<file path="config.mk">
export PLATFORM = asap7
export DESIGN_NAME = ws2812_frame_driver
export DESIGN_NICKNAME = d
export VERILOG_FILES = /design/src/rtl/ws2812_frame_driver.sv
export SDC_FILE = /design/constraint.sdc
export NUM_CORES = 1
export LEC_CHECK = 0
export BUFFER_PORTS_ARGS = -buffer_cell BUFx2_ASAP7_75t_R
export CELL_PAD_IN_SITES_DETAIL_PLACEMENT = 1
export CELL_PAD_IN_SITES_GLOBAL_PLACEMENT = 1
export CORE_MARGIN = 1
export CORE_UTILIZATION = 50
export CORNER = BC
export CTS_CLUSTER_SIZE = 30
export DETAILED_ROUTE_END_ITERATION = 6
export PLACE_DENSITY_LB_ADDON = 0.1
export SLEW_MARGIN = 20
export SYNTH_ARGS = -nofsm -noshare
export SYNTH_HDL_FRONTEND = slang
export SYNTH_SLANG_ARGS = --single-unit
</file>
<file path="constraint.sdc">
# times in ps, capacitances in fF
create_clock -name clk -period 280 [get_ports clk]
set_clock_uncertainty 15 [all_clocks]
set_input_delay 14 -clock clk [delete_from_list [all_inputs] [get_ports clk]]
set_output_delay 14 -clock clk [all_outputs]
set_load 10 [all_outputs]
</file>
<file path="src/rtl/ws2812_frame_driver.sv">
// ws2812_frame_driver
//   Serialises a frame of NUM_PIXELS pixel words, MSB first, onto one WS2812-style
//   data line and then holds the line low for RESET_CYCLES latch cycles.
//   Pixels arrive on a valid/ready stream. A one-entry holding register lets the
//   next pixel start on the cycle right after the current one ends.
//
//   Optional feature macro: LED_DRV_UNDERRUN_EN
//     defined   : on underrun a black pixel is inserted and underrun_err (sticky) is set
//     undefined : on underrun the line stalls low until a pixel arrives
//
// Ports
//   clk          system clock, rising edge
//   rst          asynchronous active-high reset
//   start        begin a frame (sampled only in idle)
//   pix_data     pixel word, MSB sent first
//   pix_valid    pix_data valid
//   pix_ready    driver accepts pix_data this cycle
//   dout         serial LED data line (registered)
//   bit_strobe   high in the first cycle of every bit period
//   busy         high in every state except idle
//   frame_done   one-cycle pulse when the latch interval completes
//   underrun_err sticky underrun flag (LED_DRV_UNDERRUN_EN only)
module ws2812_frame_driver #(
    parameter int unsigned NUM_PIXELS     = 64,
    parameter int unsigned BITS_PER_PIXEL = 24,
    parameter int unsigned T0H            = 20,
    parameter int unsigned T1H            = 41,
    parameter int unsigned BIT_CYCLES     = 63,
    parameter int unsigned RESET_CYCLES   = 3600
) (
    input  logic                      clk,
    input  logic                      rst,
    input  logic                      start,
    input  logic [BITS_PER_PIXEL-1:0] pix_data,
    input  logic                      pix_valid,
    output logic                      pix_ready,
    output logic                      dout,
    output logic                      bit_strobe,
    output logic                      busy,
    output logic                      frame_done
`ifdef LED_DRV_UNDERRUN_EN
    ,
    output logic                      underrun_err
`endif
);

    localparam int unsigned CW = (BIT_CYCLES > 1) ? $clog2(BIT_CYCLES) : 1;
    localparam int unsigned BW = (BITS_PER_PIXEL > 1) ? $clog2(BITS_PER_PIXEL) : 1;
    localparam int unsigned PW = $clog2(NUM_PIXELS + 1);
    localparam int unsigned LW = (RESET_CYCLES > 1) ? $clog2(RESET_CYCLES) : 1;

    localparam logic [CW-1:0] CYC_LAST  = CW'(BIT_CYCLES - 1);
    localparam logic [CW-1:0] HI_ZERO   = CW'(T0H);
    localparam logic [CW-1:0] HI_ONE    = CW'(T1H);
    localparam logic [BW-1:0] BIT_LAST  = BW'(BITS_PER_PIXEL - 1);
    localparam logic [PW-1:0] PIX_TOTAL = PW'(NUM_PIXELS);
    localparam logic [LW-1:0] LAT_LAST  = LW'(RESET_CYCLES - 1);

`ifdef LED_DRV_UNDERRUN_EN
    typedef enum logic [2:0] {StIdle, StFirst, StSend, StLatch} state_t;
`else
    typedef enum logic [2:0] {StIdle, StFirst, StSend, StStall, StLatch} state_t;
`endif

    state_t                    state;
    logic [CW-1:0]             cyc;
    logic [BW-1:0]             bit_cnt;
    logic [PW-1:0]             acc_cnt;    // pixels accepted from the stream
    logic [PW-1:0]             sent_cnt;   // pixels started on the line (incl. inserted black)
    logic [LW-1:0]             lat_cnt;
    logic [BITS_PER_PIXEL-1:0] shreg;
    logic [BITS_PER_PIXEL-1:0] hold;
    logic                      hold_valid;

    logic          xfer, bit_end, pix_end, frame_end, load_hold, direct;
    logic          hold_valid_n, ready_n;
    logic [PW-1:0] acc_n;
    logic [CW-1:0] cyc_inc, hi_len;

    always_comb begin
        xfer      = pix_valid && pix_ready;
        hi_len    = shreg[BITS_PER_PIXEL-1] ? HI_ONE : HI_ZERO;
        cyc_inc   = cyc + CW'(1);
        bit_end   = (state == StSend) && (cyc == CYC_LAST);
        pix_end   = bit_end && (bit_cnt == BIT_LAST);
        frame_end = pix_end && (sent_cnt == PIX_TOTAL);
        load_hold = pix_end && !frame_end && hold_valid;
        // A word arriving exactly at the end of a pixel with hold empty goes straight
        // into the shift register, so it is neither an underrun nor a hold write.
        direct    = pix_end && !frame_end && !hold_valid && xfer;
        acc_n     = acc_cnt + PW'(xfer);
        hold_valid_n = (xfer && !direct) || (hold_valid && !load_hold);
        ready_n   = !hold_valid_n && (acc_n < PIX_TOTAL);
    end

    // dout/bit_strobe are computed from the next-cycle counter values so the
    // registered line lines up exactly with the counters.
    always_ff @(posedge clk or posedge rst) begin
        if (rst) begin
            state      <= StIdle;
            dout       <= 1'b0;
            pix_ready  <= 1'b0;
            bit_strobe <= 1'b0;
            busy       <= 1'b0;
            frame_done <= 1'b0;
            cyc        <= '0;
            bit_cnt    <= '0;
            acc_cnt    <= '0;
            sent_cnt   <= '0;
            lat_cnt    <= '0;
            shreg      <= '0;
            hold       <= '0;
            hold_valid <= 1'b0;
`ifdef LED_DRV_UNDERRUN_EN
            underrun_err <= 1'b0;
`endif
        end else begin
            bit_strobe <= 1'b0;
            frame_done <= 1'b0;
            acc_cnt    <= acc_n;
            unique case (state)
                StIdle: begin
                    dout      <= 1'b0;
                    pix_ready <= 1'b0;
                    busy      <= 1'b0;
                    if (start) begin
                        state      <= StFirst;
                        busy       <= 1'b1;
                        pix_ready  <= 1'b1;
                        acc_cnt    <= '0;
                        sent_cnt   <= '0;
                        hold_valid <= 1'b0;
`ifdef LED_DRV_UNDERRUN_EN
                        underrun_err <= 1'b0;
`endif
                    end
                end
                StFirst: begin
                    dout <= 1'b0;
                    if (xfer) begin
                        state      <= StSend;
                        shreg      <= pix_data;
                        cyc        <= '0;
                        bit_cnt    <= '0;
                        sent_cnt   <= PW'(1);
                        dout       <= 1'b1;
                        bit_strobe <= 1'b1;
                        pix_ready  <= (acc_n < PIX_TOTAL);
                    end
                end
                StSend: begin
                    if (xfer && !direct) begin
                        hold       <= pix_data;
                        hold_valid <= 1'b1;
                    end else if (load_hold) begin
                        hold_valid <= 1'b0;
                    end
                    pix_ready <= ready_n;
                    if (!bit_end) begin
                        cyc  <= cyc_inc;
                        dout <= (cyc_inc < hi_len);
                    end else begin
                        cyc <= '0;
                        if (!pix_end) begin
                            shreg      <= shreg << 1;
                            bit_cnt    <= bit_cnt + BW'(1);
                            dout       <= 1'b1;
                            bit_strobe <= 1'b1;
                        end else if (frame_end) begin
                            state     <= StLatch;
                            lat_cnt   <= '0;
                            dout      <= 1'b0;
                            pix_ready <= 1'b0;
                        end else if (load_hold || direct) begin
                            shreg      <= load_hold ? hold : pix_data;
                            bit_cnt    <= '0;
                            sent_cnt   <= sent_cnt + PW'(1);
                            dout       <= 1'b1;
                            bit_strobe <= 1'b1;
                        end else begin
`ifdef LED_DRV_UNDERRUN_EN
                            // Underrun: send black so the frame keeps its length.
                            shreg        <= '0;
                            bit_cnt      <= '0;
                            sent_cnt     <= sent_cnt + PW'(1);
                            dout         <= 1'b1;
                            bit_strobe   <= 1'b1;
                            underrun_err <= 1'b1;
`else
                            state     <= StStall;
                            dout      <= 1'b0;
                            pix_ready <= 1'b1;
`endif
                        end
                    end
                end
`ifndef LED_DRV_UNDERRUN_EN
                StStall: begin
                    dout <= 1'b0;
                    if (xfer) begin
                        state      <= StSend;
                        shreg      <= pix_data;
                        cyc        <= '0;
                        bit_cnt    <= '0;
                        sent_cnt   <= sent_cnt + PW'(1);
                        dout       <= 1'b1;
                        bit_strobe <= 1'b1;
                        pix_ready  <= (acc_n < PIX_TOTAL);
                    end
                end
`endif
                StLatch: begin
                    dout      <= 1'b0;
                    pix_ready <= 1'b0;
                    if (lat_cnt == LAT_LAST) begin
                        state      <= StIdle;
                        frame_done <= 1'b1;
                        busy       <= 1'b0;
                    end else begin
                        lat_cnt <= lat_cnt + LW'(1);
                    end
                end
                default: state <= StIdle;
            endcase
        end
    end

endmodule

</file>
; ---- Yosys cells after proc, flatten, opt, wreduce, memory -nomap -nowiden
; Index checks and enable logic that the tools add are counted.
[totals]
register_bits = 94
latch_bits = 0
ramBits = 0
mem_bits_ro = 0
input_bits = 28
out_inout_bits = 5
mem_count = 0
[classes]
n_addsub = 5
mul = 0
n_div = 0
magnitude_cmp = 2
eq_ne = 23
shifts = 0
muxes = 63
n_bitwise = 0
reduce_logical = 37
[op_table]
columns = op, count
row1 = $mux 24, 6
row2 = $mux 7, 9
row3 = $mux 12, 4
row4 = $pmux 24 s2, 1
row5 = $pmux 7 s4, 1
row6 = $mux 5, 5
row7 = $pmux 12 s2, 1
row8 = $mux 3, 7
row9 = $mux 1, 18
row10 = $mux 6, 3
row11 = $ne 2x2->1 const B, 9
row12 = $add 12x1->12 const B, 1
row13 = $eq 12x12->1 const B, 1
row14 = $pmux 3 s4, 1
row15 = $pmux 6 s2, 1
row16 = $logic_and 1x1->1, 11
row17 = $pmux 5 s2, 1
row18 = $reduce_and 5->1, 2
row19 = $reduce_and 2->1, 4
row20 = $reduce_and 8->1, 1
row21 = $reduce_bool 2->1, 4
row22 = $reduce_bool 4->1, 2
row23 = $add 7x1->7, 1
row24 = $add 7x1->7 const B, 1
row25 = other kinds (23), 35

; ---- Longest topological paths before layout
; Gate-level depths: netlist of the first run.
[depth]
depth_word = 18
ltp_mapped = 11
depth_no_buf = 7

; ---- Worst setup path before layout of the first run
; No wires, ideal clock.
[synth_path]
path_kind = register to register
startpoint = register cyc[4]
endpoint = register bit_cnt[1]
arrival_time_ps = 241.8
setup_slack_ps = 8.6
stages_incl_launch_ff = 11
period_less_slack_ps = 271.4
path_cell_list = DFFASRHQNx1 > BUFx6f > OR4x1 > OR3x1 > OR5x1 > AO211x2 > BUFx6f > INVx4 > BUFx4f > AND4x1 > AO21x2
[synth_via]
elab_chain_cells = 11
elab_cells_between_ends = 17
cone_classes = eq/ne (4) / mux (3) / reduce/logical (10)
[synth_rtl]
columns = element, line
row1 = start: declaration, 66  ; logic [CW-1:0] cyc;
row2 = start signal: assignment, 160  ; cyc <= cyc_inc;
row3 = $eq 6x6->1 *, 84  ; bit_end = (state == StSend) && (cyc == CYC_LAST);
row4 = $logic_and 1x1->1 *, 84
row5 = $logic_and 1x1->1, 85  ; pix_end = bit_end && (bit_cnt == BIT_LAST);
row6 = $logic_and 1x1->1, 86  ; frame_end = pix_end && (sent_cnt == PIX_TOTAL);
row7 = $logic_not 1->1, "87, 90"
row8 = $logic_and 1x1->1, "87, 90"
row9 = $logic_and 1x1->1 (2 in series), 90  ; direct = pix_end && !frame_end && !hold_valid && xfer;
row10 = $logic_or 1x1->1, 174  ; end else if (load_hold || direct) begin
row11 = $ne 3x2->1 (no source line), --
row12 = $reduce_and 5->1 (no source line), --
row13 = end signal: assignment, 166  ; bit_cnt <= bit_cnt + BW'(1);
row14 = end: declaration, 67  ; logic [BW-1:0] bit_cnt;
; Every way passes the cells marked *; elsewhere a longest branch is shown, timed or not. The select of a mux whose other input is x is not followed.
; A chain may end at the register's enable or synchronous reset.

; ---- Worst setup path in the final report of the first run
[layout_path]
startpoint = register sent_cnt[2]
endpoint = register shreg[0]
[layout_via]
elab_chain_cells = 11
elab_cells_between_ends = 17
cone_classes = eq/ne (3) / mux (6) / reduce/logical (8)
[layout_rtl]
columns = element, line
row1 = start: declaration, 69  ; logic [PW-1:0] sent_cnt;
row2 = start signal: assignment, 177  ; sent_cnt <= sent_cnt + PW'(1);
row3 = start signal: assignment, 205  ; sent_cnt <= sent_cnt + PW'(1);
row4 = $eq 7x7->1 *, 86
row5 = $logic_and 1x1->1 *, 86
row6 = $logic_not 1->1, "87, 90"
row7 = $logic_and 1x1->1, "87, 90"
row8 = $logic_and 1x1->1, 87  ; load_hold = pix_end && !frame_end && hold_valid;
row9 = $mux 24, 175  ; shreg <= load_hold ? hold : pix_data;
row10 = $mux 24, 174
row11 = $mux 24, 169  ; end else if (frame_end) begin
row12 = $mux 24, 164  ; if (!pix_end) begin
row13 = $mux 24, 159  ; if (!bit_end) begin
row14 = $pmux 24 s2, 121  ; unique case (state)
row15 = end signal: assignment, 142  ; shreg <= pix_data;
row16 = end signal: assignment, 165  ; shreg <= shreg << 1;
row17 = end signal: assignment, 175
row18 = end: declaration, 71  ; logic [BITS_PER_PIXEL-1:0] shreg;
; Marked as above.

==> results of run 1 <==
==> what timing repair did <==
action | in CTS | in global routing
setup buffers | 0 | 0
hold endpoints to repair | 153 | 0
hold buffers | 104 | 0
==> critical path, stage by stage, from the launching register on <==
cell,delay (ps)
DFFASRHQNx1,54
AND4x1,35
AND3x1,25
OR5x1,25
AO211x2,30
BUFx6f,24
AO221x1,24
OA21x2,16
==> stage by stage <==
stage / utilization, % / setup WS, ps / cells / hold WS, ps
3_3_place_gp: 57.2 / 21.0 / 788 / 16.5
6_report: 63.3 / 8.47 / 908 / 0.269
4_1_cts: 63.3 / 15.2 / 908 / 1.12
2_1_floorplan: - / 8.56 / 661 / 1.92
3_5_place_dp: 57.2 / 17.7 / 788 / 16.7
5_1_grt: 63.3 / 4.23 / 908 / 0.512
==> worst paths after layout <==
check,from,endpoint,slack [ps],cells past startpoint
setup / recovery,sent_cnt[2],shreg[0],8,7
hold / removal,rst,lat_cnt[2],0.3,5
setup reg to reg,sent_cnt[2],shreg[0],8,7
hold reg to reg,sent_cnt[6],sent_cnt[6],24,1
max in group asynchronous,rst,bit_cnt[3],209,5
min in group clk,pix_valid,acc_cnt[0],3,6
==> per-layer routing <==
metal	share of wire [%]	vias to the layer above
M2	36	3645
M7	0	-
M5	2.4	0
M3	54	327
M6	0	0
M1	-	2385
M4	7.6	42
==> flip-flops by register name (all words and copies together) (netlist names) <==
| name | cells |
|---|---|
| state | 3 |
| hold | 24 |
| shreg | 24 |
| sent_cnt | 7 |
| bit_cnt | 5 |
| cyc | 6 |
| acc_cnt | 7 |
| busy | 1 |
| frame_done | 1 |
| hold_valid | 1 |
| bit_strobe | 1 |
| lat_cnt | 12 |
| dout | 1 |
| pix_ready | 1 |
==> power groups by stage <==
stage	registers (mW)	logic, mW	clock network [mW]
5_1_grt	0.913	1.37	0.354
3_5_place_dp	0.912	1.20	0
3_3_place_gp	0.908	1.18	0
2_1_floorplan	0.897	1.08	0
4_1_cts	0.898	1.31	0.339
6_report	0.902	1.32	0.336
==> layout by cell type (no fill, tap or decap), types with 4 or more instances in the layout <==
| cell | count |
|---|---|
| BUFx6f | 4 |
| OR2x2 | 31 |
| OAI21x1 | 15 |
| OR3x1 | 22 |
| DFFASRHQNx1 | 94 |
| BUFx2 | 136 |
| OR5x1 | 4 |
| NAND2x1 | 39 |
| AND3x1 | 20 |
| INVx1 | 58 |
| AND4x1 | 8 |
| OR4x1 | 36 |
| BUFx4 | 9 |
| NOR2x1 | 18 |
| AO21x1 | 23 |
| OA21x2 | 62 |
| AOI21x1 | 31 |
| AND2x2 | 16 |
| TIEHIx1 | 94 |
| OA211x2 | 31 |
| BUFx3 | 31 |
==> cell families (layout without fill, tap and decap cells) <==
logic type | after synthesis | after routing | share of synthesized area [%]
AO/OA/AOI/OAI | 175 | 175 | 24.2
adder cells (fa/ha/maj) | 1 | 1 | 0.165
AND/OR/NAND/NOR | 200 | 200 | 23.3
buffers and inverters | 93 | 248 | 6.77
XOR/XNOR | 4 | 4 | 0.805
flip-flops | 94 | 94 | 44.7
other | 1 | 94 | 0.0549
==> cell type report <==
class	count	area [um^2]	area share [%]
Tap cell	92	2.68	2.71
Multi-Input combinational cell	380	38.6	39.0
Clock inverter	3	0.277	0.280
Timing Repair Buffer	171	13.2	13.3
Tie cell	94	4.11	4.16
Inverter	61	2.74	2.77
Clock buffer	13	1.68	1.69
Sequential cell	94	35.6	36.0
==> qor.txt, run 1 <==
Status: finished clean
Total GRT Usage: 11.1%
Leading cell type by number of instances after synthesis: DFFASRHQNx1
Grt total ovfl: 0
CP Max Fanout: 27
Leading area contributor after synthesis: DFFASRHQNx1
Clock-pin slew on the worst setup and hold paths: 21 ps
Crit path kind: flip-flop to flip-flop
Min Tclk post-route: 272 ps
Total CTS buffers: 9
Critical path arrival: 295 ps
Setup crit start kind: flip-flop
Total Nets Final: 839
Antenna Nets Post-Route: 0
Avg Cell Area, Syn: 0.140 um^2
Fill cells: 1218
Netlist cell types: 36
CORE AREA: 156 um^2
CTS Sinks: 94
Tcrit/Tclk final: 97.0%
Wl on M2: 689 um
Vias per cell: 7.05
Clock share of power: 13.1%
Int Power: 1.55 mW
Tightest Pin Transition: 130 ps
M3 usage: 24.7%
Worst endpoint required time: 303 ps
WL/cell: 2.08 um
Hold WC Path Type: primary input to async pin
Initial Util: 51.0%
Ranking of synthesized cells by area: DFFASRHQNx1, OA21x2, OR4x1, AOI21x1, OA211x2
Rows: 46
DR vias: 6399
Setup repair after global routing missed its margin: no
CTS tree: built
Setup TNS: 0 ps
HPWL after DPL: 1.14 mm
Layout area overhead: 24.2%
Sw frac: 39.4%
Mapped cell area: 79.7 um^2
Area post-placement: 89.4 um^2
Die span in y: 14.6 um
Routed wl M4: 143 um
Port bufs: 32
Clock root cell: BUFx4
Power Dens Cells: 25900 nW/um^2
Wire length on M3: 1.01 mm
Post-CTS sizing: 0
Die X: 14.6 um
Peak supply drop: 6.40 mV
Full die area: 214 um^2
Largest net degree at the start of global routing: 95
Final hold vios: 0
Drt total wl: 1.89 mm
Antenna cells: 0
Iter 0 DRT Violations: 104
Max Slew Vio Count: 0
# IOs: 33
Slew HR: 59.2%
Post-Syn Instances: 568
Vias in the first global route: 6285
Total power: 2.56 mW
Ys Warns: 1
First-pass detailed-route iteration total: 4
Async set-reset flop share out of synthesis: 100%
GRT busiest layer: M3
Commonest cells post-synth: DFFASRHQNx1, OA21x2, INVx1
Residual DRC count: 0
GRT M2 Usage: 24.4%
Register area share after synthesis: 44.7%
First-pass GRT wire length: 3.06 mm
Clock buffer depth: 2
F_max: 3680 MHz
Post-route cell area: 99.0 um^2
Share of layout cells above drive strength 1: 41.8%
Synth Flop Type: DFFASRHQNx1
Switching pwr: 1.01 mW
GR Layer Usage M4: 1.75%
Synth top area share: 44.7%
Skew-Pair Late Insertion Delay: 50 ps
Comb pwr share: 51.7%
Max Cap Viol: 0
Routability Congestion: 0.548
Synth Register Bits: 94
H-tree Lvls: 3
Seq pwr share: 35.2%
Setup Viol. Count Final: 0
Worst Setup End Kind: flip-flop
P_leak: 51.5 nW
(Power assumes the default switching activity.)
==> inputs of run 2 (changes only) <==
--- a/config.mk
+++ b/config.mk
@@ -6,6 +6,7 @@
 export NUM_CORES = 1
 export LEC_CHECK = 0
 export BUFFER_PORTS_ARGS = -buffer_cell BUFx2_ASAP7_75t_R
+export CAP_MARGIN = 15
 export CELL_PAD_IN_SITES_DETAIL_PLACEMENT = 1
 export CELL_PAD_IN_SITES_GLOBAL_PLACEMENT = 1
 export CORE_MARGIN = 1
@@ -13,7 +14,7 @@
 export CORNER = BC
 export CTS_CLUSTER_SIZE = 30
 export DETAILED_ROUTE_END_ITERATION = 6
-export PLACE_DENSITY_LB_ADDON = 0.1
+export PLACE_DENSITY = 0.79
 export SLEW_MARGIN = 20
 export SYNTH_ARGS = -nofsm -noshare
 export SYNTH_HDL_FRONTEND = slang
==> qor.txt, run 2 (synthesis results as in run 1) <==
Status: finished clean
Drt total wl: 1.95 mm
Biggest regs: hold: 24 flops, shreg: 24 flops, lat_cnt: 12 flops
Worst r2r dst: bit_cnt[3]
Rows: 46
# IOs: 33
Worst Hold End: acc_cnt[0]
R2R Path Start: cyc[2]
Dpl cells: 793
Slew HR: 68.1%
Setup crit start kind: flip-flop
DR vias: 6484
Area post-placement: 89.8 um^2
Slowest cell on the critical path: DFFASRHQNx1
Worst Setup End Kind: flip-flop
Cells along the critical path: OR4x1 > OR3x2 > OR5x1 > AO211x2 > INVx5 > AND4x1 > AO21x2
Total Nets Final: 849
Worst slack, placed: 17.9 ps
F_max: 3610 MHz
Antenna Nets Post-Route: 0
Total CTS buffers: 9
Tcrit/Tclk final: 98.9%
Clock share of power: 12.2%
Critical path arrival: 298 ps
Area of the multi-input gates: 38.6 um^2
Total power: 2.55 mW
Register area: 35.6 um^2
Slowest stage delay, CP: 46 ps
Commonest non-fill, non-tap cell in the layout: BUFx2
Power Dens Cells: 25600 nW/um^2
Seq pwr share: 35.1%
Residual DRC count: 0
Most frequent cells in the layout: BUFx2, DFFASRHQNx1, TIEHIx1, OA21x2, INVx1
Layout area overhead: 25.2%
Post-route cell area: 99.8 um^2
Antenna cells: 0
Clock root cell: BUFx4
Hold Path Cell Cnt: 6
CTS tree: built
First-pass detailed-route iteration total: 4
Skew-Pair Late Insertion Delay: 51 ps
Sw frac: 40.0%
CORE AREA: 156 um^2
Layout Cells excl Fill: 918
CP Max Fanout: 30
Share of layout cells above drive strength 1: 42.6%
Hold WC Path Type: primary input to flip-flop
Int Power: 1.53 mW
Port bufs: 32
Iter 0 DRT Violations: 202
Clock-pin slew on the worst setup and hold paths: 23 ps
Reg2reg setup slack: 3 ps
P_leak: 52.1 nW
Min-delay src: pix_valid
Crit path max-delay family: simple AND/OR/NAND/NOR gates
H-tree Lvls: 3
Routability Congestion: 0.555
Final hold vios: 0
Tightest Pin Transition: 102 ps
CP bufs+invs: 1
Min Tclk post-route: 277 ps
Max Slew Vio Count: 0
Largest net degree at the start of global routing: 40
First-pass GRT wire length: 3.13 mm
Full die area: 214 um^2
Setup TNS: 0 ps
Comb pwr share: 52.6%
Max Cap Viol: 0
Vias in the first global route: 6325
Setup Viol. Count Final: 0
Worst endpoint required time: 301 ps
Switching pwr: 1.02 mW
Total GRT Usage: 11.4%
Initial Util: 51.0%
FF-to-FF path depth: 7
Final worst setup slack: 3.07 ps
Die span in y: 14.6 um
Grt total ovfl: 0
Peak supply drop: 6.30 mV
Fill cells: 1234
Die X: 14.6 um
Crit path kind: flip-flop to flip-flop
CTS Sinks: 94
HPWL after DPL: 1.19 mm
WL/cell: 2.13 um
Clock buffer depth: 2
Vias per cell: 7.06
-- run 2: cell type report --
type	count	share of cell area, %
multi-input combinational	380	38.7
tap	92	2.69
sequential	94	35.7
clock inverter	5	0.672
timing repair buffer	181	14.0
clock buffer	11	1.27
inverter	61	2.76
tie	94	4.12
-- run 2: metal layers --
| metal | GRT usage [%] | wire length (um) |
|---|---|---|
| M2 | 24.3 | 693 |
| M4 | 1.71 | 130 |
| M5 | 3.61 | 61 |
| M6 | 0 | 0 |
| M3 | 25.7 | 1070 |
| M7 | 0 | 0 |
-- run 2: what timing repair did --
item | 4_1_cts | 5_1_grt
hold endpoints to repair | 84 | 0
setup endpoints to repair | 0 | 2
setup buffers | 0 | 3
hold buffers | 106 | 0
resized for setup | 0 | 2
-- run 2: worst reg2reg max path, stage delays in order (launching register included) --
cell,delay [ps]
DFFASRHQNx1,46
OR4x1,34
OR3x2,30
OR5x1,41
AO211x2,26
INVx5,13
AND4x1,43
AO21x2,13
-- run 2: stage by stage --
| step | hold WS [ps] | utilization (%) |
|---|---|---|
| 2_1_floorplan | 1.92 | - |
| 6_report | 4.74 | 63.8 |
| 5_1_grt | 3.86 | 63.8 |
| 3_5_place_dp | 16.7 | 57.5 |
| 4_1_cts | 2.06 | 63.6 |
| 3_3_place_gp | 16.6 | 57.5 |
-- run 2: how the worst max path moves through the flow --
stage | start | endpoint | slack, ps | cells past startpoint
6_report | cyc[2] | bit_cnt[3] | 3 | 7
5_1_grt | cyc[3] | bit_cnt[3] | -0.3 | 7
4_1_cts | cyc[4] | bit_cnt[3] | 12 | 7
3_5_place_dp | cyc[4] | bit_cnt[3] | 18 | 7
3_3_place_gp | cyc[4] | bit_cnt[3] | 22 | 7
2_1_floorplan | cyc[4] | bit_cnt[1] | 9 | 10
-- run 2: power groups by stage --
stage	Sequential, mW	Combinational [mW]	Clock (mW)
floorplan	0.897	1.08	0
global placement	0.903	1.20	0
detailed placement	0.907	1.22	0
CTS	0.893	1.32	0.312
global route	0.907	1.40	0.330
finish	0.896	1.34	0.312
